`src/rtl/apb_master_pkg.sv`:
```
// Shared state encoding and default address map for the APB initiator.
// Imported by the decoder and the initiator top.
package apb_master_pkg;

    typedef enum logic [1:0] {
        StIdle   = 2'd0,
        StSetup  = 2'd1,
        StAccess = 2'd2,
        StResp   = 2'd3
    } state_e;

    localparam logic [31:0] PERIPH_BASE = 32'h1000_0000;
    localparam logic [31:0] PERIPH_MASK = 32'hFFFF_0000;
    localparam logic [31:0] TIMER_BASE  = 32'h1100_0000;
    localparam logic [31:0] TIMER_MASK  = 32'hFFFF_0000;

    // A disabled timeout (0) still needs a one-bit counter to keep the logic legal.
    function automatic int unsigned cnt_width(input int unsigned timeout);
        return (timeout == 0) ? 1 : $clog2(timeout + 1);
    endfunction

endpackage

```
`src/rtl/apb_master_if.sv`:
```
// CPU request/response port and APB segment signals of the initiator.
// The master modport is the initiator's view; slave is the CPU plus responders.
interface apb_master_if #(
    parameter int unsigned ADDR_WIDTH = 32,
    parameter int unsigned DATA_WIDTH = 32,
    parameter int unsigned NUM_SLAVES = 2
);

    logic                           req_valid;
    logic                           req_ready;
    logic [ADDR_WIDTH-1:0]          req_addr;
    logic [DATA_WIDTH-1:0]          req_wdata;
    logic [3:0]                     req_wstrb;
    logic                           req_write;

    logic                           resp_valid;
    logic [DATA_WIDTH-1:0]          resp_rdata;
    logic                           resp_err;

    logic [ADDR_WIDTH-1:0]          paddr;
    logic [DATA_WIDTH-1:0]          pdata;
    logic                           pwrite;
    logic [3:0]                     pstb;
    logic [NUM_SLAVES-1:0]          psel;
    logic                           penable;
    logic [NUM_SLAVES*DATA_WIDTH-1:0] prdata;
    logic [NUM_SLAVES-1:0]          pready;
    logic [NUM_SLAVES-1:0]          perr;

    modport master (
        input  req_valid, req_addr, req_wdata, req_wstrb, req_write,
        output req_ready,
        output resp_valid, resp_rdata, resp_err,
        output paddr, pdata, pwrite, pstb, psel, penable,
        input  prdata, pready, perr
    );

    modport slave (
        output req_valid, req_addr, req_wdata, req_wstrb, req_write,
        input  req_ready,
        input  resp_valid, resp_rdata, resp_err,
        input  paddr, pdata, pwrite, pstb, psel, penable,
        output prdata, pready, perr
    );

endinterface

```
`src/rtl/apb_decode.sv`:
```
// Combinational address decoder: one-hot region hit plus miss flag.
// Lowest slave index wins when regions overlap.
module apb_decode #(
    parameter int unsigned ADDR_WIDTH = 32,
    parameter int unsigned NUM_SLAVES = 2,
    parameter logic [NUM_SLAVES*ADDR_WIDTH-1:0] SLAVE_BASE = '0,
    parameter logic [NUM_SLAVES*ADDR_WIDTH-1:0] SLAVE_MASK = '0
) (
    input  logic [ADDR_WIDTH-1:0] addr,
    output logic [NUM_SLAVES-1:0] hit,
    output logic                  miss
);

    logic found;

    always_comb begin
        hit   = '0;
        found = 1'b0;
        for (int i = 0; i < NUM_SLAVES; i++) begin
            if (!found &&
                ((addr & SLAVE_MASK[i*ADDR_WIDTH +: ADDR_WIDTH]) ==
                 SLAVE_BASE[i*ADDR_WIDTH +: ADDR_WIDTH])) begin
                hit[i] = 1'b1;
                found  = 1'b1;
            end
        end
        miss = ~found;
    end

endmodule

```
`src/rtl/apb_master.sv`:
```
// APB initiator: takes one CPU request at a time, runs SETUP/ACCESS against the
// decoded responder and returns a one-cycle response pulse with data and error.
module apb_master
    import apb_master_pkg::*;
#(
    parameter int unsigned ADDR_WIDTH     = 32,
    parameter int unsigned DATA_WIDTH     = 32,
    parameter int unsigned NUM_SLAVES     = 2,
    parameter logic [NUM_SLAVES*ADDR_WIDTH-1:0] SLAVE_BASE = {TIMER_BASE, PERIPH_BASE},
    parameter logic [NUM_SLAVES*ADDR_WIDTH-1:0] SLAVE_MASK = {TIMER_MASK, PERIPH_MASK},
    parameter int unsigned TIMEOUT_CYCLES = 256
) (
    input  logic          APB_PCLK,
    input  logic          APB_PRESET,
    apb_master_if.master  bus
);

    localparam int unsigned CntW = cnt_width(TIMEOUT_CYCLES);

    state_e                state_q;
    logic [CntW-1:0]       cnt_q;

    logic [NUM_SLAVES-1:0] hit;
    logic                  miss;

    logic                  sel_ready;
    logic                  sel_err;
    logic [DATA_WIDTH-1:0] sel_rdata;
    logic                  timed_out;

    apb_decode #(
        .ADDR_WIDTH (ADDR_WIDTH),
        .NUM_SLAVES (NUM_SLAVES),
        .SLAVE_BASE (SLAVE_BASE),
        .SLAVE_MASK (SLAVE_MASK)
    ) u_decode (
        .addr (bus.req_addr),
        .hit  (hit),
        .miss (miss)
    );

    // psel is one-hot while a transfer is live, so it masks out every other responder.
    always_comb begin
        sel_ready = 1'b0;
        sel_err   = 1'b0;
        sel_rdata = '0;
        for (int i = 0; i < NUM_SLAVES; i++) begin
            if (bus.psel[i]) begin
                sel_ready = sel_ready | bus.pready[i];
                sel_err   = sel_err | bus.perr[i];
                sel_rdata = sel_rdata | bus.prdata[i*DATA_WIDTH +: DATA_WIDTH];
            end
        end
    end

    // Fires on the edge that closes the TIMEOUT_CYCLES-th ACCESS cycle.
    assign timed_out = (TIMEOUT_CYCLES != 0) && (cnt_q == CntW'(TIMEOUT_CYCLES - 1));

    always_ff @(posedge APB_PCLK or posedge APB_PRESET) begin
        if (APB_PRESET) begin
            state_q        <= StIdle;
            cnt_q          <= '0;
            bus.req_ready  <= 1'b0;
            bus.resp_valid <= 1'b0;
            bus.resp_rdata <= '0;
            bus.resp_err   <= 1'b0;
            bus.paddr      <= '0;
            bus.pdata      <= '0;
            bus.pwrite     <= 1'b0;
            bus.pstb       <= '0;
            bus.psel       <= '0;
            bus.penable    <= 1'b0;
        end else begin
            bus.resp_valid <= 1'b0;
            bus.resp_rdata <= '0;
            bus.resp_err   <= 1'b0;

            unique case (state_q)
                StIdle: begin
                    if (bus.req_ready && bus.req_valid) begin
                        bus.req_ready <= 1'b0;
                        bus.paddr     <= bus.req_addr;
                        bus.pwrite    <= bus.req_write;
                        bus.pdata     <= bus.req_write ? bus.req_wdata : '0;
                        bus.pstb      <= bus.req_write ? bus.req_wstrb : 4'h0;
                        if (miss) begin
                            bus.resp_valid <= 1'b1;
                            bus.resp_err   <= 1'b1;
                            state_q        <= StResp;
                        end else begin
                            bus.psel <= hit;
                            state_q  <= StSetup;
                        end
                    end else begin
                        bus.req_ready <= 1'b1;
                    end
                end

                StSetup: begin
                    bus.penable <= 1'b1;
                    cnt_q       <= '0;
                    state_q     <= StAccess;
                end

                StAccess: begin
                    // pready wins over a timeout landing on the same edge.
                    if (sel_ready) begin
                        bus.resp_valid <= 1'b1;
                        bus.resp_err   <= sel_err;
                        bus.resp_rdata <= (!bus.pwrite && !sel_err) ? sel_rdata : '0;
                        bus.psel       <= '0;
                        bus.penable    <= 1'b0;
                        state_q        <= StResp;
                    end else if (timed_out) begin
                        bus.resp_valid <= 1'b1;
                        bus.resp_err   <= 1'b1;
                        bus.psel       <= '0;
                        bus.penable    <= 1'b0;
                        state_q        <= StResp;
                    end else if (cnt_q != {CntW{1'b1}}) begin
                        cnt_q <= cnt_q + 1'b1;
                    end
                end

                StResp: begin
                    bus.req_ready <= 1'b1;
                    state_q       <= StIdle;
                end

                default: state_q <= StIdle;
            endcase
        end
    end

endmodule

```
`src/flat_wrapper.sv`:
```
// flat-port wrapper written by rule: the top's interface ports become plain ports
module apb_master_flat import apb_master_pkg::*;
#(
    parameter int unsigned ADDR_WIDTH     = 32,
    parameter int unsigned DATA_WIDTH     = 32,
    parameter int unsigned NUM_SLAVES     = 2,
    parameter logic [NUM_SLAVES*ADDR_WIDTH-1:0] SLAVE_BASE = {TIMER_BASE, PERIPH_BASE},
    parameter logic [NUM_SLAVES*ADDR_WIDTH-1:0] SLAVE_MASK = {TIMER_MASK, PERIPH_MASK},
    parameter int unsigned TIMEOUT_CYCLES = 256
)
  (APB_PCLK, APB_PRESET, bus_req_valid, bus_req_addr, bus_req_wdata, bus_req_wstrb, bus_req_write, bus_req_ready, bus_resp_valid, bus_resp_rdata, bus_resp_err, bus_paddr, bus_pdata, bus_pwrite, bus_pstb, bus_psel, bus_penable, bus_prdata, bus_pready, bus_perr);
  apb_master_if #(.ADDR_WIDTH(ADDR_WIDTH), .DATA_WIDTH(DATA_WIDTH), .NUM_SLAVES(NUM_SLAVES)) bus_i ();
  input  logic APB_PCLK;
  input  logic APB_PRESET;
  input wire logic [$bits(bus_i.req_valid)-1:0] bus_req_valid;
  input wire logic [$bits(bus_i.req_addr)-1:0] bus_req_addr;
  input wire logic [$bits(bus_i.req_wdata)-1:0] bus_req_wdata;
  input wire logic [$bits(bus_i.req_wstrb)-1:0] bus_req_wstrb;
  input wire logic [$bits(bus_i.req_write)-1:0] bus_req_write;
  output wire logic [$bits(bus_i.req_ready)-1:0] bus_req_ready;
  output wire logic [$bits(bus_i.resp_valid)-1:0] bus_resp_valid;
  output wire logic [$bits(bus_i.resp_rdata)-1:0] bus_resp_rdata;
  output wire logic [$bits(bus_i.resp_err)-1:0] bus_resp_err;
  output wire logic [$bits(bus_i.paddr)-1:0] bus_paddr;
  output wire logic [$bits(bus_i.pdata)-1:0] bus_pdata;
  output wire logic [$bits(bus_i.pwrite)-1:0] bus_pwrite;
  output wire logic [$bits(bus_i.pstb)-1:0] bus_pstb;
  output wire logic [$bits(bus_i.psel)-1:0] bus_psel;
  output wire logic [$bits(bus_i.penable)-1:0] bus_penable;
  input wire logic [$bits(bus_i.prdata)-1:0] bus_prdata;
  input wire logic [$bits(bus_i.pready)-1:0] bus_pready;
  input wire logic [$bits(bus_i.perr)-1:0] bus_perr;
  assign bus_i.req_valid = bus_req_valid;
  assign bus_i.req_addr = bus_req_addr;
  assign bus_i.req_wdata = bus_req_wdata;
  assign bus_i.req_wstrb = bus_req_wstrb;
  assign bus_i.req_write = bus_req_write;
  assign bus_req_ready = bus_i.req_ready;
  assign bus_resp_valid = bus_i.resp_valid;
  assign bus_resp_rdata = bus_i.resp_rdata;
  assign bus_resp_err = bus_i.resp_err;
  assign bus_paddr = bus_i.paddr;
  assign bus_pdata = bus_i.pdata;
  assign bus_pwrite = bus_i.pwrite;
  assign bus_pstb = bus_i.pstb;
  assign bus_psel = bus_i.psel;
  assign bus_penable = bus_i.penable;
  assign bus_i.prdata = bus_prdata;
  assign bus_i.pready = bus_pready;
  assign bus_i.perr = bus_perr;
  apb_master #(.ADDR_WIDTH(ADDR_WIDTH), .DATA_WIDTH(DATA_WIDTH), .NUM_SLAVES(NUM_SLAVES), .SLAVE_BASE(SLAVE_BASE), .SLAVE_MASK(SLAVE_MASK), .TIMEOUT_CYCLES(TIMEOUT_CYCLES)) u_core (.APB_PCLK(APB_PCLK), .APB_PRESET(APB_PRESET), .bus(bus_i));
endmodule
```
`config.mk`:
```
export PLATFORM = ihp-sg13g2
export DESIGN_NAME = apb_master_flat
export DESIGN_NICKNAME = d
export VERILOG_FILES = /design/src/rtl/apb_master_pkg.sv /design/src/rtl/apb_master_if.sv /design/src/rtl/apb_decode.sv /design/src/rtl/apb_master.sv /design/src/flat_wrapper.sv
export SDC_FILE = /design/constraint.sdc
export NUM_CORES = 1
export LEC_CHECK = 0
export BUFFER_PORTS_ARGS = -buffer_cell sg13g2_buf_2
export CAP_MARGIN = 20
export CELL_PAD_IN_SITES_DETAIL_PLACEMENT = 1
export CELL_PAD_IN_SITES_GLOBAL_PLACEMENT = 1
export CORE_UTILIZATION = 38
export DETAILED_ROUTE_END_ITERATION = 16
export PLACE_DENSITY = 0.93
export SLEW_MARGIN = 0
export SYNTH_ARGS = -nofsm -noshare
export SYNTH_HDL_FRONTEND = slang
export SYNTH_SLANG_ARGS = --single-unit
```
`constraint.sdc`:
```
create_clock -name APB_PCLK -period 3.4 [get_ports APB_PCLK]
set_input_delay 0.68 -clock APB_PCLK [delete_from_list [all_inputs] [get_ports APB_PCLK]]
set_output_delay 0.68 -clock APB_PCLK [all_outputs]
set_load 0.01 [all_outputs]
```
`ihp-sg13g2_excerpts/config.mk`:
```
# Excerpt of ihp-sg13g2/config.mk
# A value set with ?= is a default, which the design's own settings replace.
export DONT_USE_CELLS += \
sg13g2_lgcp_1 \
sg13g2_sighold \
sg13g2_slgcp_1 \
sg13g2_dfrbp_2
export CORE_MARGIN ?= 17.5
export PLACE_DENSITY ?= 0.65
export MIN_ROUTING_LAYER    ?= Metal2
export MAX_ROUTING_LAYER    ?= Metal5
```
`ihp-sg13g2_excerpts/tech.lef`:
```
# Excerpt of ihp-sg13g2/lef/sg13g2_tech.lef
LAYER Metal2
  TYPE ROUTING ;
  DIRECTION VERTICAL ;
  PITCH 0.48 ;
  WIDTH 0.20 ;
END Metal2
LAYER Metal3
  TYPE ROUTING ;
  DIRECTION HORIZONTAL ;
  PITCH 0.42 ;
  WIDTH 0.20 ;
END Metal3
LAYER Metal4
  TYPE ROUTING ;
  DIRECTION VERTICAL ;
  PITCH 0.48 ;
  WIDTH 0.20 ;
END Metal4
LAYER Metal5
  TYPE ROUTING ;
  DIRECTION HORIZONTAL ;
  PITCH 0.42 ;
  WIDTH 0.20 ;
END Metal5
# Excerpt of ihp-sg13g2/lef/sg13g2_stdcell.lef
SITE CoreSite
  CLASS CORE ;
  SIZE 0.48 BY 3.78 ;
END CoreSite
```
`ihp-sg13g2_excerpts/setRC.tcl`:
```
# Excerpt of ihp-sg13g2/setRC.tcl
# kohm/um and pF/um, for estimates until the routed wires are extracted.
set_layer_rc -layer Metal2 -resistance 2.53519E-03 -capacitance 1.69121E-04
set_layer_rc -layer Metal3 -resistance 1.54329E-03 -capacitance 1.82832E-04
set_layer_rc -layer Metal4 -resistance 6.31424E-04 -capacitance 1.66454E-04
set_layer_rc -layer Metal5 -resistance 6.84051E-04 -capacitance 8.57431E-05
set_wire_rc -signal -resistance 2.07259E-03 -capacitance 1.73072E-04
set_wire_rc -clock -resistance 2.48603E-03 -capacitance 1.44812E-04
```
`ihp-sg13g2_excerpts/cells.lib`:
```
/* Parts of the Liberty data used for synthesis and timing (excerpt, values as in the source). It
   holds, for a selection of cell families, the type with the most total area after synthesis of the
   first run. Some cells of the worst setup path after synthesis of the first run are included. Some
   of that path's arcs have their delay table, in full. Other cells, attributes and tables are
   omitted. */
/* ihp-sg13g2/lib/sg13g2_stdcell_typ_1p20V_25C.lib */
library (sg13g2_stdcell_typ_1p20V_25C) {
  delay_model : table_lookup;
  capacitive_load_unit (1,pf);
  leakage_power_unit : "1pW";
  time_unit : "1ns";
  voltage_unit : "1V";
  input_threshold_pct_fall : 50;
  input_threshold_pct_rise : 50;
  nom_temperature : 25;
  nom_voltage : 1.2;
  output_threshold_pct_fall : 50;
  output_threshold_pct_rise : 50;
  slew_lower_threshold_pct_fall : 20;
  slew_lower_threshold_pct_rise : 20;
  slew_upper_threshold_pct_fall : 80;
  slew_upper_threshold_pct_rise : 80;
  operating_conditions (sg13g2_stdcell_typ_1p20V_25C) {
    process : 1;
    temperature : 25;
    voltage : 1.2;
  }
  lu_table_template (TIMING_DELAY_7x7ds1) {
    variable_1 : input_net_transition;
    variable_2 : total_output_net_capacitance;
  }
  cell (sg13g2_a22oi_1) {
    area : 10.8486;
    cell_leakage_power : 138.865;
    pin (Y) {
      direction : "output";
      function : "!((A1*A2)+(B1*B2))";
    }
    pin (A1) {
      direction : "input";
      capacitance : 0.00310361;
    }
    pin (A2) {
      direction : "input";
      capacitance : 0.00309569;
    }
    pin (B1) {
      direction : "input";
      capacitance : 0.00303787;
    }
    pin (B2) {
      direction : "input";
      capacitance : 0.00301539;
    }
  }
  cell (sg13g2_dfrbpq_1) {
    area : 48.9888;
    cell_leakage_power : 510.516;
    pin (Q) {
      direction : "output";
      function : "IQ";
    }
    pin (CLK) {
      direction : "input";
      capacitance : 0.00276968;
    }
    pin (D) {
      direction : "input";
      capacitance : 0.00141962;
    }
    pin (RESET_B) {
      direction : "input";
      capacitance : 0.00508666;
    }
    ff (IQ,IQN) {
      clear : "RESET_B'";
      clocked_on : "CLK";
      next_state : "D";
    }
  }
  cell (sg13g2_mux2_1) {
    area : 18.144;
    cell_leakage_power : 246.339;
    pin (X) {
      direction : "output";
      function : "(!S*A0)+(S*A1)";
    }
    pin (A0) {
      direction : "input";
      capacitance : 0.00278055;
    }
    pin (A1) {
      direction : "input";
      capacitance : 0.00288461;
    }
    pin (S) {
      direction : "input";
      capacitance : 0.00505031;
    }
  }
  cell (sg13g2_nand3_1) {
    area : 9.072;
    cell_leakage_power : 87.1848;
    pin (Y) {
      direction : "output";
      function : "!(A*B*C)";
    }
    pin (A) {
      direction : "input";
      capacitance : 0.00287977;
    }
    pin (B) {
      direction : "input";
      capacitance : 0.00300949;
    }
    pin (C) {
      direction : "input";
      capacitance : 0.00297917;
    }
  }
  cell (sg13g2_nand3b_1) {
    area : 12.7008;
    pin (Y) {
      direction : "output";
      function : "!(!A_N*B*C)";
      timing () {
        related_pin : "A_N";
        timing_sense : positive_unate;
        timing_type : combinational;
        cell_fall (TIMING_DELAY_7x7ds1) {
          index_1 ("0.0186, 0.0966, 0.174, 0.3294, 0.6408, 1.263, 2.5074");
          index_2 ("0.001, 0.0234, 0.039, 0.0648, 0.108, 0.18, 0.3");
          values ( \
            "0.0761481, 0.214057, 0.307378, 0.461502, 0.71923, 1.14883, 1.86472", \
            "0.107709, 0.245637, 0.339225, 0.493611, 0.751407, 1.18122, 1.89755", \
            "0.127132, 0.265134, 0.35891, 0.513288, 0.772956, 1.2013, 1.91731", \
            "0.155041, 0.292877, 0.386609, 0.541097, 0.799201, 1.22905, 1.94541", \
            "0.192686, 0.330485, 0.424028, 0.578499, 0.836764, 1.26663, 1.98261", \
            "0.239366, 0.381156, 0.473999, 0.627672, 0.88559, 1.31557, 2.03175", \
            "0.293573, 0.447047, 0.540555, 0.693723, 0.950757, 1.38022, 2.09688" \
          );
        }
      }
    }
    pin (A_N) {
      direction : "input";
      capacitance : 0.00222256;
    }
    pin (B) {
      direction : "input";
      capacitance : 0.00297309;
    }
    pin (C) {
      direction : "input";
      capacitance : 0.00298984;
    }
  }
  cell (sg13g2_nor2_2) {
    area : 10.8864;
    pin (Y) {
      direction : "output";
      function : "!(A+B)";
      timing () {
        related_pin : "A";
        timing_sense : negative_unate;
        timing_type : combinational;
        cell_rise (TIMING_DELAY_7x7ds1) {
          index_1 ("0.0186, 0.0966, 0.174, 0.3294, 0.6408, 1.263, 2.5074");
          index_2 ("0.001, 0.0234, 0.039, 0.0648, 0.108, 0.18, 0.3");
          values ( \
            "0.0393946, 0.106203, 0.15156, 0.226241, 0.351065, 0.55913, 0.905332", \
            "0.0627281, 0.136898, 0.183051, 0.258155, 0.383367, 0.591488, 0.938075", \
            "0.0745904, 0.16073, 0.209575, 0.286174, 0.411712, 0.620061, 0.966714", \
            "0.0886413, 0.198483, 0.254663, 0.338018, 0.468399, 0.678387, 1.02547", \
            "0.103554, 0.253653, 0.325128, 0.424193, 0.570256, 0.792368, 1.14477", \
            "0.12346, 0.326083, 0.422011, 0.551189, 0.728166, 0.984079, 1.36435", \
            "0.151259, 0.4223, 0.551574, 0.725507, 0.961217, 1.27751, 1.72753" \
          );
        }
      }
    }
    pin (A) {
      direction : "input";
      capacitance : 0.00580332;
    }
    pin (B) {
      direction : "input";
      capacitance : 0.00560432;
    }
  }
  cell (sg13g2_o21ai_1) {
    area : 9.072;
    cell_leakage_power : 126.64;
    pin (Y) {
      direction : "output";
      function : "!((A1+A2)*B1)";
    }
    pin (A1) {
      direction : "input";
      capacitance : 0.00337155;
    }
    pin (A2) {
      direction : "input";
      capacitance : 0.0033406;
    }
    pin (B1) {
      direction : "input";
      capacitance : 0.00320963;
    }
  }
  cell (sg13g2_or3_1) {
    area : 12.7008;
    pin (X) {
      direction : "output";
      function : "(A+B+C)";
      timing () {
        related_pin : "B";
        timing_sense : positive_unate;
        timing_type : combinational;
        cell_fall (TIMING_DELAY_7x7ds1) {
          index_1 ("0.0186, 0.0966, 0.174, 0.3294, 0.6408, 1.263, 2.5074");
          index_2 ("0.001, 0.0234, 0.039, 0.0648, 0.108, 0.18, 0.3");
          values ( \
            "0.128107, 0.203094, 0.240933, 0.300179, 0.396809, 0.556906, 0.823261", \
            "0.156272, 0.231527, 0.269774, 0.328907, 0.425563, 0.585704, 0.852069", \
            "0.177169, 0.254006, 0.292505, 0.351961, 0.448708, 0.608977, 0.87564", \
            "0.209146, 0.28931, 0.328312, 0.388304, 0.485781, 0.645965, 0.91237", \
            "0.253286, 0.340232, 0.380473, 0.440705, 0.538595, 0.699444, 0.966367", \
            "0.31122, 0.411361, 0.453286, 0.516435, 0.613602, 0.774322, 1.04102", \
            "0.38955, 0.50993, 0.557556, 0.623937, 0.725409, 0.886033, 1.15326" \
          );
        }
      }
    }
    pin (A) {
      direction : "input";
      capacitance : 0.00259423;
    }
    pin (B) {
      direction : "input";
      capacitance : 0.00252763;
    }
    pin (C) {
      direction : "input";
      capacitance : 0.00240308;
    }
  }
}
```
Word level (Yosys, flattened, before mapping)
Cells that the tools add are included.
- flip-flop bits (word level): 118
- input bits: 140
- output and inout bits: 107
- mux-type cells: 40
- reductions and logical operators: 15
- $add $sub $neg: 1
- equality and inequality tests: 13
- bitwise logic cells: 3
- operators by type and width (operator ; number):
    $mux 32 ; 6
    $eq 16x13->1 const B ; 2
    $or 32x32->32 ; 1
    $mux 9 ; 3
    $pmux 9 s2 ; 1
    $mux 2 ; 8
    $mux 1 ; 15
    $add 9x1->9 const B ; 1
    $eq 9x8->1 const B ; 1
    $ne 9x9->1 const B ; 1
    $pmux 1 s2 ; 4
    $pmux 2 s4 ; 1
    $reduce_and 4->1 ; 2
    $ne 2x2->1 const B ; 3
    $reduce_and 2->1 ; 3
    $reduce_bool 2->1 ; 3
    $eq 2x2->1 const B ; 2
    $mux 4 ; 1
    $ne 2x1->1 const B ; 2
    $pmux 2 s2 ; 1
    $logic_and 1x1->1 ; 3
    $logic_not 1->1 ; 3
    $ne 3x1->1 const B ; 1
    $eq 2x1->1 const B ; 1
    other kinds (2) ; 3

Longest topological paths before layout
Gate-level depths: netlist of the first run.
- depth after elaboration: 8
- depth in mapped cells: 8
- mapped depth without buffers: 5

By module
A second synthesis of the first run with hierarchy kept.
- cell total of the unflattened synthesis: 448
- area, all modules: 9018.1 um2
- by module, submodules not included (module ; seq. area each (um2) ; cells an instance ; instances ; area an instance (um2)):
    apb_master ; 5780.7 ; 437 ; 1 ; 8878.4
    apb_decode ; 0.0 ; 11 ; 1 ; 139.7

Worst setup path before layout of the first run
Ideal clock, no wire load.
- kind: input port to flip-flop
- start point: input port bus_perr[1]
- end point: register, netlist name u_core.bus.resp_rdata[10]
- arrival: 1303 ps
- setup time: 121 ps
- cell stages on the path: 7
- data required time: 3279 ps
- setup slack: 1976 ps
- cells stage by stage: nand3b_1 -> o21ai_1 -> a21oi_1 -> or3_1 -> buf_8 -> buf_16 -> nor2_2
- longest elaborated chain between the ends: 7
- ends and longest elaborated chain (element ; line ; text):
    start, declared ; flat_wrapper.sv:32 ; input wire logic [$bits(bus_i.perr)-1:0] bus_perr;
    $or 1x1->1 ; apb_master.sv:50 ; sel_err = sel_err | bus.perr[i];
    $mux 1 ; apb_master.sv:48 ; if (bus.psel[i]) begin
    $logic_not 1->1 ; apb_master.sv:110 ; bus.resp_rdata <= (!bus.pwrite && !sel_err) ? sel_rdata : '0;
    $logic_and 1x1->1 ; apb_master.sv:110 ;
    $mux 32 ; apb_master.sv:110 ;
    $mux 32 ; apb_master.sv:107 ; if (sel_ready) begin
    $mux 32 ; apb_master.sv:78 ; unique case (state_q)
No other way between the ends.
A chain may end at the register's enable or synchronous reset.

Worst setup path after layout of the first run
- start point: register, netlist name u_core.bus.psel[1]
- end point: register, netlist name u_core.bus.resp_rdata[12]
- longest elaborated chain between the ends: 6
- elaborated cells on any way between the ends: 8
- classes of those cells: mux (6); reduce/logical (2)
- ends and longest elaborated chain (element ; line):
    $mux 1 ; apb_master.sv:48
    $logic_not 1->1 ; apb_master.sv:110
    $logic_and 1x1->1 ; apb_master.sv:110
    $mux 32 ; apb_master.sv:110
    $mux 32 * ; apb_master.sv:107
    $mux 32 * ; apb_master.sv:78
Every way passes the cells marked *; elsewhere a longest branch is shown, timed or not.

Use of the excerpt's cells after synthesis of the first run
- cells by type (cell type ; number ; total area (um2)):
    dfrbpq_1 ; 118 ; 5780.7
    mux2_1 ; 36 ; 653.2
    o21ai_1 ; 46 ; 417.3
    a22oi_1 ; 34 ; 368.9
    nand3_1 ; 39 ; 353.8
    nor2_2 ; 32 ; 348.4
    nand3b_1 ; 2 ; 25.4
    or3_1 ; 1 ; 12.7
    other types (21) ; 141 ; 1259.2
    total ; 449 ; 9219.5

Cell delays on the worst setup path before layout of the first run
Ideal clock, no wire load.
- kind: input port to flip-flop
- input arrival: 0.6800 ns
- arc by arc (cell type ; arc ; transitions ; slew at the input (ns) ; fanout ; load (pF) ; arc delay (ns) ; arrival at the output (ns)):
    nand3b_1 ; A_N->Y ; fall->fall ; 0.0000 ; 2 ; 0.0060 ; 0.0992 ; 0.7792
    o21ai_1 ; B1->Y ; fall->rise ; 0.0767 ; 1 ; 0.0031 ; 0.0526 ; 0.8317
    a21oi_1 ; A2->Y ; rise->fall ; 0.0686 ; 2 ; 0.0053 ; 0.0815 ; 0.9133
    or3_1 ; B->X ; fall->fall ; 0.0559 ; 1 ; 0.0084 ; 0.1665 ; 1.0797
    buf_8 ; A->X ; fall->fall ; 0.0506 ; 5 ; 0.0564 ; 0.0980 ; 1.1777
    buf_16 ; A->X ; fall->fall ; 0.0373 ; 10 ; 0.0585 ; 0.0823 ; 1.2600
    nor2_2 ; A->Y ; fall->rise ; 0.0274 ; 1 ; 0.0014 ; 0.0433 ; 1.3033
- arrival: 1.3033 ns
- data required time: 3.2790 ns
- setup slack: 1.9758 ns

==> results of run 1 <==
==> final timing paths <==
check | startpoint | end | slack, ns
max in group asynchronous | APB_PRESET | u_core.bus.paddr[14] | 1.94
setup / recovery | u_core.bus.psel[1] | u_core.bus.resp_rdata[12] | 1.74
setup reg to reg | u_core.bus.psel[1] | u_core.bus.resp_rdata[12] | 1.74
hold / removal | u_core.cnt_q[8] | u_core.cnt_q[8] | 0.27
min in group asynchronous | APB_PRESET | u_core.bus.resp_rdata[2] | 0.66
hold reg to reg | u_core.cnt_q[8] | u_core.cnt_q[8] | 0.27
==> where the power goes <==
part	total (mW)	internal [mW]	switching [mW]
clock	1.97	1.40	0.570
combinational	1.02	0.497	0.520
sequential	2.65	2.47	0.179
total	5.64	4.37	1.27
==> layout make-up <==
cell class                      count  area (sq um)  area share [%]
Inverter                           47           256            1.97
Timing Repair Buffer              300          2620            20.2
Clock buffer                       49          1500            11.6
Sequential cell                   118          5780            44.4
Clock inverter                     10          54.4           0.418
Multi-Input combinational cell    255          2800            21.5
==> per-layer routing <==
layer	share of wire (%)	vias to the layer above	GRT usage [%]	wire length (microns)
Metal5	0.0073	-	0	2
Metal1	-	2295	-	-
Metal2	58	2230	27.5	16000
Metal3	40	107	13.9	10900
Metal4	2.2	2	0.123	610
==> flip-flops by register name, summed over array words and instances (netlist names) <==
name / count
u_core.bus.paddr: 32
u_core.bus.pdata: 32
u_core.bus.resp_rdata: 32
u_core.cnt_q: 9
u_core.bus.pstb: 4
u_core.bus.psel: 2
u_core.state_q: 2
u_core.bus.penable: 1
u_core.bus.pwrite: 1
u_core.bus.req_ready: 1
u_core.bus.resp_err: 1
u_core.bus.resp_valid: 1
==> critical path: cells and delay by family (launching register included) <==
family / cells / cell delay (ns)
compound gates: 2 / 0.18
flops: 1 / 0.25
simple gates: 3 / 0.51
buf+inv: 3 / 0.61
==> cell families after synthesis <==
| logic type | synth area share [%] |
|---|---|
| compound gates | 9.43 |
| buf+inv | 6.99 |
| flops | 62.7 |
| mux | 7.08 |
| simple gates | 13.8 |
==> synth_stat cells (4+ instances only) <==
| cell type | instances |
|---|---|
| a21oi_1 | 5 |
| a22oi_1 | 34 |
| and2_1 | 6 |
| and4_1 | 4 |
| buf_1 | 15 |
| buf_2 | 8 |
| dfrbpq_1 | 118 |
| inv_1 | 47 |
| mux2_1 | 36 |
| nand2_1 | 13 |
| nand2b_1 | 5 |
| nand3_1 | 39 |
| nand4_1 | 4 |
| nor2_1 | 8 |
| nor2_2 | 32 |
| nor3_1 | 5 |
| o21ai_1 | 46 |
==> out/qor.yml, run 1 <==
cells_and_area:
  drive_gt1_share_pct: 42.4
  final.fill_count: 1506
  utilization_pct: 55.5
  number_of_standard_cells_in_the_final_layout_excluding_fillers: 779
  mostFrequentLayoutCells: "buf_2, dfrbpq_1, inv_1"
  postLayoutCellArea_sq_um: 13000
  mostFrequentLayoutCell: "buf_2"
  area_growth_syn_to_layout_pct: 41.1
  nNetsFinal: 911
  antenna-diode-count: 0
clock_network:
  cts_repair_resize_count: 0
  tritoncts_num_sinks: 118
  clockBufferDepth: 3
  total_clock_buffers_created_by_cts: 49
  hold_buffers: 0
  worst_skew_pair.late_latency_ns: 0.37
  clk_transition_reported_paths_ns: 0.02
  cts_tree: "done"
  post-cts-setup-buffer-count: 0
  clock_tree.htree_level_count: 5
  clockRootBuffer: "buf_8"
setup_path:
  startpoint_type: "flip-flop"
  critPathMaxFanout: 8
  critical_path.endpoint_type: "flip-flop"
  timing.critical_path.mode_cell: "buf_1"
  worstSetupPathType: "flip-flop to flip-flop"
  worst_reg_to_reg_path_cell_count: 8
  critical_path_required_ns: 3.64
  cp_cell_sequence: "buf_1, nand3b_1, o21ai_1, a21oi_1, or3_1, buf_1, buf_1, nor2_2"
  cpPeakStageDelay_ns: 0.25
  critPathSlowestCell: "dfrbpq_1"
  arrival_ns: 1.91
die:
  initial_utilization_pct: 39.3
  die_area_sq_um: 36400
  fp.dieH_microns: 191
  fp.dieW_microns: 191
  core_area_sq_um: 23400
  num_rows: 40
  design.portCount: 247
  floorplan.tapcells: 0
logic_synthesis:
  syn_area_sq_um: 9220
  synth_nets: 589
  main_synth_ff_type: "dfrbpq_1"
  post-synth-top-area-cell: "dfrbpq_1"
  ys_top_cells_by_area: "dfrbpq_1, mux2_1, o21ai_1"
  synth.yosys.seq_area_share_pct: 62.7
  yosysWarnings: 1
  ys_seq_elements: 118
  synth_top_area_share_pct: 62.7
  number_of_distinct_library_cell_variants_in_the_gate_level_netlist_after_synthesis: 29
  cell_count_after_synthesis: 449
  syn-mean-instance-area_sq_um: 20.5
global_route:
  grt_pass1_vias: 4979
  grtUsageTotal_pct: 10.0
  grt_pass1_wl_microns: 40600
  number_of_antenna_violations_at_the_first_check_in_global_routing: 0
  gr-total-overflow: 0
  grt_start_max_net_pins: 17
timing:
  finalClockSkew_ns: 0.0166
  final.setup.worst_slack_ns: 1.74
  worst_hold_slack_ns: 0.271
  max_slew_margin_pct: 88.6
  fmax_mhz: 601
  max_slew.worst_pin.slew_ns: 0.286
  setup_repair_after_global_routing_missed_its_margin: "no"
  finalHoldViolations: 0
  fin_tns_setup_ns: 0
  timing.final.setup_violations: 0
  final-max-slew-violation-count: 0
  max_fanout_violation_count: 1
  final.period_utilization_pct: 49.0
  period_needed_ns: 1.66
power:
  leakagePower_nw: 679
  vdd_ir_drop_max_mv: 5.87
  cellPowerDensity_nw_per_um2: 433
  total_power_mw: 5.64
detailed_routing:
  firstDrtPassIters: 6
  detail_route.wirelength_microns: 27500
  detail_route.iter0.violations: 296
  number_of_remaining_drc_errors: 0
  vias_per_cell: 5.95
  ant_nets: 0
  wire_per_inst_microns: 35.3
  detailroute.via_count: 4634
hold_path:
  worstHoldPathCells: 1
  worst_hold_path_type: "flip-flop to flip-flop"
flow_run:
  timing.max_cap.violations: 0
run_status:
  failed_checks: "max-fanout violations"
  outcome: "finished, violations left"
place:
  postPlaceCellArea_sq_um: 11500
  place.detailed.hpwl_microns: 21000
  routabilityCongestion: 0.575
  placement.io_buffers: 246
  dpl.cell_count: 720
  post_place_setup_slack_ns: 1.46
Note: power is estimated with default switching activity, not from simulation.
==> run 2: changes to the inputs <==
--- a/config.mk
+++ b/config.mk
@@ -5,13 +5,14 @@
 export SDC_FILE = /design/constraint.sdc
 export NUM_CORES = 1
 export LEC_CHECK = 0
+export ABC_AREA = 1
 export BUFFER_PORTS_ARGS = -buffer_cell sg13g2_buf_2
 export CAP_MARGIN = 20
 export CELL_PAD_IN_SITES_DETAIL_PLACEMENT = 1
 export CELL_PAD_IN_SITES_GLOBAL_PLACEMENT = 1
-export CORE_UTILIZATION = 38
+export CORE_UTILIZATION = 33
 export DETAILED_ROUTE_END_ITERATION = 16
-export PLACE_DENSITY = 0.93
+export PLACE_DENSITY = 0.89
 export SLEW_MARGIN = 0
 export SYNTH_ARGS = -nofsm -noshare
 export SYNTH_HDL_FRONTEND = slang
==> constraint.sdc (replaced) <==
create_clock -name APB_PCLK -period 1.4 [get_ports APB_PCLK]
set_input_delay 0.28 -clock APB_PCLK [delete_from_list [all_inputs] [get_ports APB_PCLK]]
set_output_delay 0.28 -clock APB_PCLK [all_outputs]
set_load 0.01 [all_outputs]
==> run 2 against run 1 <==
Against the previous run: the flow still finishes with violations (max-fanout violations); critical path depth rose by 3; area after synthesis down 3.6%; sequential share of layout area down 0.39 points; final cell count grew 10%; critical path type unchanged; largest cell class unchanged; largest power group is now clock; fmax increased by 23%; global-route usage decreased by 1.5 points; die area rose by 8.9%; via count down 1.5%.
==> out/qor.yml, run 2 <==
setup_path:
  worstSetupPathType: "flip-flop to flip-flop"
  crit-reg2reg-launch: "u_core.cnt_q[1]"
  arrival_ns: 1.59
  critPathMaxFanout: 4
  critical_path_required_ns: 1.65
  critical_path.endpoint_type: "flip-flop"
  startpoint_type: "flip-flop"
  worst_setup_path_startpoint: "u_core.cnt_q[1]"
power:
  vdd_ir_drop_max_mv: 11.6
  leakagePower_nw: 854
  total_power_mw: 9.49
  cellPowerDensity_nw_per_um2: 723
logic_synthesis:
  yosysWarnings: 1
  syn-mean-instance-area_sq_um: 17.8
  number_of_distinct_library_cell_variants_in_the_gate_level_netlist_after_synthesis: 23
  ys_top_cells_by_area: "dfrbpq_1, nand2_1, o21ai_1"
  ys_seq_elements: 118
  syn_area_sq_um: 8890
  synth_nets: 639
  synth.yosys.seq_area_share_pct: 65.0
  synth_top_cells_by_count: "nand2_1, dfrbpq_1, inv_1"
  yosys.cell_count.top_type: "nand2_1"
  cell_count_after_synthesis: 499
  post-synth-top-area-cell: "dfrbpq_1"
  main_synth_ff_type: "dfrbpq_1"
  synth_top_area_share_pct: 65.0
die:
  design.portCount: 247
  initial_utilization_pct: 33.4
  die_area_sq_um: 39600
  fp.dieW_microns: 199
  floorplan.tapcells: 0
  fp.dieH_microns: 199
  core_area_sq_um: 26600
  num_rows: 43
cells_and_area:
  mostFrequentLayoutCells: "buf_2, nand2_1, dfrbpq_1"
  nNetsFinal: 990
  area_growth_syn_to_layout_pct: 47.8
  mostFrequentLayoutCell: "buf_2"
  final.fill_count: 1807
  antenna-diode-count: 0
  number_of_standard_cells_in_the_final_layout_excluding_fillers: 858
  register_area_sq_um: 5780
  drive_gt1_share_pct: 37.2
  multiInputGateArea_sq_um: 2540
  largest_regs: "u_core.bus.paddr (32), u_core.bus.pdata (32), u_core.bus.resp_rdata (32)"
place:
  place.detailed.hpwl_microns: 20200
  dpl.cell_count: 788
  routabilityCongestion: 0.614
  placement.io_buffers: 246
clock_network:
  clockBufferDepth: 3
  cts_tree: "done"
  tritoncts_num_sinks: 118
  worst_skew_pair.late_latency_ns: 0.37
  clock_tree.htree_level_count: 5
  total_clock_buffers_created_by_cts: 49
  clk_transition_reported_paths_ns: 0.02
  clockRootBuffer: "buf_8"
  hold_buffers: 0
timing:
  period_needed_ns: 1.35
  finalHoldViolations: 0
  final-max-slew-violation-count: 0
  max_fanout_violation_count: 1
  final.period_utilization_pct: 96.4
  max_slew.worst_pin.slew_ns: 0.294
  fmax_mhz: 741
  finalClockSkew_ns: 0.0233
  worst_hold_slack_ns: 0.0797
  timing.final.setup_violations: 0
  fin_tns_setup_ns: 0
  max_slew_margin_pct: 88.3
global_route:
  number_of_antenna_violations_at_the_first_check_in_global_routing: 0
  gr-total-overflow: 0
  grt_pass1_vias: 4953
  grtUsageTotal_pct: 8.55
  grt_pass1_wl_microns: 37600
  grt_start_max_net_pins: 17
detailed_routing:
  detailroute.via_count: 4564
  wire_per_inst_microns: 30.3
  number_of_remaining_drc_errors: 0
  firstDrtPassIters: 4
  ant_nets: 0
  detail_route.wirelength_microns: 26000
  vias_per_cell: 5.32
  detail_route.iter0.violations: 195
hold_path:
  hold_path_startpoint: "bus_req_wdata[4]"
  worst_hold_path_type: "primary input to flip-flop"
flow_run:
  timing.max_cap.violations: 0
run_status:
  failed_checks: "max-fanout violations"
  outcome: "finished, violations left"
-- run 2: metal layers --
metal   routed length [microns]  share of wire, %  vias up  track usage, %
Metal5                        0                 0        -               0
Metal4                      220              0.85        0               0
Metal3                    12000                46       40            13.9
Metal2                    13700                53     2121            21.0
Metal1                        -                 -     2403               -
-- run 2: kinds of logic (layout without fill, tap and decap cells) --
logic type,count (synthesis),after routing,synth area share (%)
AND/OR/NAND/NOR,170,170,14.8
flip-flops,118,118,65.0
AO/OA/AOI/OAI,98,98,10.2
buffers and inverters,96,455,6.49
multiplexers,17,17,3.47
-- run 2: final timing paths --
check / slack, ns / cells after the start / endpoint
max: 0.05 / 11 / u_core.bus.psel[0]
min: 0.08 / 3 / u_core.bus.pdata[4]
max reg2reg: 0.05 / 11 / u_core.bus.psel[0]
min reg2reg: 0.29 / 2 / u_core.bus.pdata[4]
max in group asynchronous: 0.63 / 6 / u_core.bus.resp_rdata[13]
min in group asynchronous: 0.28 / 3 / u_core.bus.psel[1]
-- run 2: cell type report --
| class | instances | share of cell area [%] |
|---|---|---|
| timing repair buffer | 325 | 21.8 |
| clock inverter | 10 | 0.414 |
| multi-input combinational | 285 | 19.3 |
| clock buffer | 49 | 11.5 |
| sequential | 118 | 44.0 |
| inverter | 71 | 3.00 |
-- run 2: repair_timing --
action | in CTS | in global routing
setup buffers | 0 | 11
pin swaps | 0 | 5
endpoints found under the setup margin | 2 | 11
resized for setup | 1 | 3
-- run 2: worst max-delay path: stages, from the launching register on --
cell	delay [ns]
dfrbpq_1	0.19
nand2_2	0.08
nor3_2	0.14
nand3_1	0.18
nor2b_2	0.11
nand3_1	0.17
nand2_2	0.08
nand2_2	0.07
nand2_2	0.06
nand2_2	0.06
nand2_1	0.04
nand2_1	0.05
-- run 2: metrics by stage --
step / setup slack (ns) / util (%) / instance area, sq um
after floorplan: 0.315 / - / 8890
after global placement: 0.0856 / 43.1 / 11500
after detailed placement: 0.0183 / 43.2 / 11500
after CTS: 0.00924 / 49.0 / 13000
after global routing: -0.0387 / 49.4 / 13100
final: 0.0510 / 49.4 / 13100
-- run 2: report_power, final --
group	internal [mW]	switching, mW
registers	4.54	0
clock network	3.40	1.33
logic	0.122	0.104
==> run 3: changes to the inputs <==
--- a/config.mk
+++ b/config.mk
@@ -10,9 +10,9 @@
 export CAP_MARGIN = 20
 export CELL_PAD_IN_SITES_DETAIL_PLACEMENT = 1
 export CELL_PAD_IN_SITES_GLOBAL_PLACEMENT = 1
-export CORE_UTILIZATION = 33
+export CORE_UTILIZATION = 37
 export DETAILED_ROUTE_END_ITERATION = 16
-export PLACE_DENSITY = 0.89
+export PLACE_DENSITY = 0.93
 export SLEW_MARGIN = 0
 export SYNTH_ARGS = -nofsm -noshare
 export SYNTH_HDL_FRONTEND = slang
==> constraint.sdc (replaced) <==
create_clock -name APB_PCLK -period 1.5 [get_ports APB_PCLK]
set_input_delay 0.3 -clock APB_PCLK [delete_from_list [all_inputs] [get_ports APB_PCLK]]
set_output_delay 0.3 -clock APB_PCLK [all_outputs]
set_load 0.01 [all_outputs]
==> run 3 against run 2 <==
Against the previous run: the flow still finishes with violations (max-fanout violations); power is 6.8% lower; critical path depth fell by 3; hold slack better by 0.035 ns; utilization up 6.1 points; setup slack improved by 0.14 ns; sequential share of layout area is 0.55 points higher.
==> out/qor.yml, run 3 (same netlist as run 2, synthesis figures left out) <==
global_route:
  grt_pass1_vias: 4873
  grt_pass1_wl_microns: 37600
  grt_start_max_net_pins: 17
  number_of_antenna_violations_at_the_first_check_in_global_routing: 0
  gr-total-overflow: 0
  grtUsageTotal_pct: 9.41
clock_network:
  post-cts-setup-buffer-count: 0
  tritoncts_num_sinks: 118
  hold_buffers: 0
  cts_tree: "done"
  cts_repair_resize_count: 0
  worst_skew_pair.late_latency_ns: 0.36
  total_clock_buffers_created_by_cts: 49
  clockRootBuffer: "buf_8"
  clockBufferDepth: 3
  clk_transition_reported_paths_ns: 0.02
  clock_tree.htree_level_count: 5
detailed_routing:
  detailroute.via_count: 4440
  firstDrtPassIters: 4
  detail_route.iter0.violations: 202
  detail_route.wirelength_microns: 25400
  wire_per_inst_microns: 30.4
  number_of_remaining_drc_errors: 0
  ant_nets: 0
  vias_per_cell: 5.30
timing:
  final.period_utilization_pct: 87.1
  finalHoldViolations: 0
  final.setup.worst_slack_ns: 0.194
  finalClockSkew_ns: 0.00777
  final-max-slew-violation-count: 0
  fmax_mhz: 766
  period_needed_ns: 1.31
  max_fanout_violation_count: 1
  setup_repair_after_global_routing_missed_its_margin: "no"
  fin_tns_setup_ns: 0
  max_slew_margin_pct: 88.0
  timing.final.setup_violations: 0
  worst_hold_slack_ns: 0.114
  max_slew.worst_pin.slew_ns: 0.300
cells_and_area:
  mostFrequentLayoutCells: "buf_2, nand2_1, dfrbpq_1"
  area_growth_syn_to_layout_pct: 45.9
  mostFrequentLayoutCell: "buf_2"
  largest_regs: "u_core.bus.paddr (32), u_core.bus.pdata (32), u_core.bus.resp_rdata (32)"
  final.fill_count: 1547
  nNetsFinal: 969
  antenna-diode-count: 0
  utilization_pct: 55.5
  drive_gt1_share_pct: 37.9
setup_path:
  rrSetupSlack_ns: 0.19
  path_depth: 8
  cpPeakStageDelay_ns: 0.28
  worst_setup_path_startpoint: "u_core.bus.psel[0]"
  arrival_ns: 1.54
  worst_reg_to_reg_path_cell_count: 8
  startpoint_type: "flip-flop"
  cpLargestDelayFamily: "buffers and inverters"
  crit-reg2reg-launch: "u_core.bus.psel[0]"
  worstSetupPathType: "flip-flop to flip-flop"
  critPathBufInv: 3
  critical_path.endpoint_type: "flip-flop"
  crit_path_end: "u_core.bus.resp_rdata[25]"
  critPathMaxFanout: 8
  cp_cell_sequence: "nand2_1, o21ai_1, inv_1, a221oi_1, nand3_1, buf_2, buf_1, a21oi_1"
  critical_path_required_ns: 1.73
  critPathSlowestCell: "dfrbpq_1"
  crit-reg2reg-capture: "u_core.bus.resp_rdata[25]"
die:
  fp.dieW_microns: 190
  fp.dieH_microns: 190
  design.portCount: 247
  initial_utilization_pct: 38.0
  num_rows: 40
  core_area_sq_um: 23400
  floorplan.tapcells: 0
  die_area_sq_um: 36100
place:
  post_place_setup_slack_ns: 0.0435
  place.detailed.hpwl_microns: 20100
  routabilityCongestion: 0.593
  placement.io_buffers: 246
power:
  vdd_ir_drop_max_mv: 13.0
  cellPowerDensity_nw_per_um2: 682
  leakagePower_nw: 666
run_status:
  failed_checks: "max-fanout violations"
  outcome: "finished, violations left"
hold_path:
  worst_hold_path_type: "primary input to flip-flop"
flow_run:
  timing.max_cap.violations: 0
==> run 3: worst min path at each step <==
stage                     depth (start not counted)                   end         startpoint  slack (ns)
final                                             3   u_core.bus.pdata[4]   bus_req_wdata[4]        0.11
after floorplan                                   2       u_core.cnt_q[8]    u_core.cnt_q[8]        0.25
after CTS                                         3   u_core.bus.pdata[4]   bus_req_wdata[4]        0.09
after global routing                              3  u_core.bus.pdata[23]  bus_req_wdata[23]        0.09
after detailed placement                          2       u_core.cnt_q[8]    u_core.cnt_q[8]        0.28
after global placement                            2       u_core.cnt_q[8]    u_core.cnt_q[8]        0.27
==> run 3: routing by layer <==
metal	wire, microns	vias up	share of wire (%)	track usage [%]
Metal3	11300	55	45	14.9
Metal1	-	2350	-	-
Metal2	13600	2033	54	23.5
Metal4	465	2	1.8	0.148
Metal5	11	-	0.043	0
==> run 3: tightest hold or removal path, stage by stage <==
cell     delay (ns)
buf_2          0.06
inv_1          0.03
o21ai_1        0.05
==> run 3: area by class of cell <==
cell class                      instances  area [sq um]  share of cell area (%)
Sequential cell                       118          5780                    44.6
Timing Repair Buffer                  304          2710                    20.9
Multi-Input combinational cell        285          2530                    19.5
Clock buffer                           49          1500                    11.6
Inverter                               71           394                    3.04
Clock inverter                         10          54.4                   0.420
==> run 3: power by group <==
| part | switching, mW | internal (mW) |
|---|---|---|
| registers | 0 | 4.23 |
| logic | 0.0974 | 0.109 |
| clock network | 1.23 | 3.17 |
| total | 1.33 | 7.51 |
==> run 3: through the flow <==
step	area, sq um	std cells	power [mW]
CTS	13000	837	8.89
detailed placement	11400	778	4.47
floorplan	8890	499	4.31
finish	13000	837	8.84
global route	13000	837	9.09
global placement	11400	778	4.46
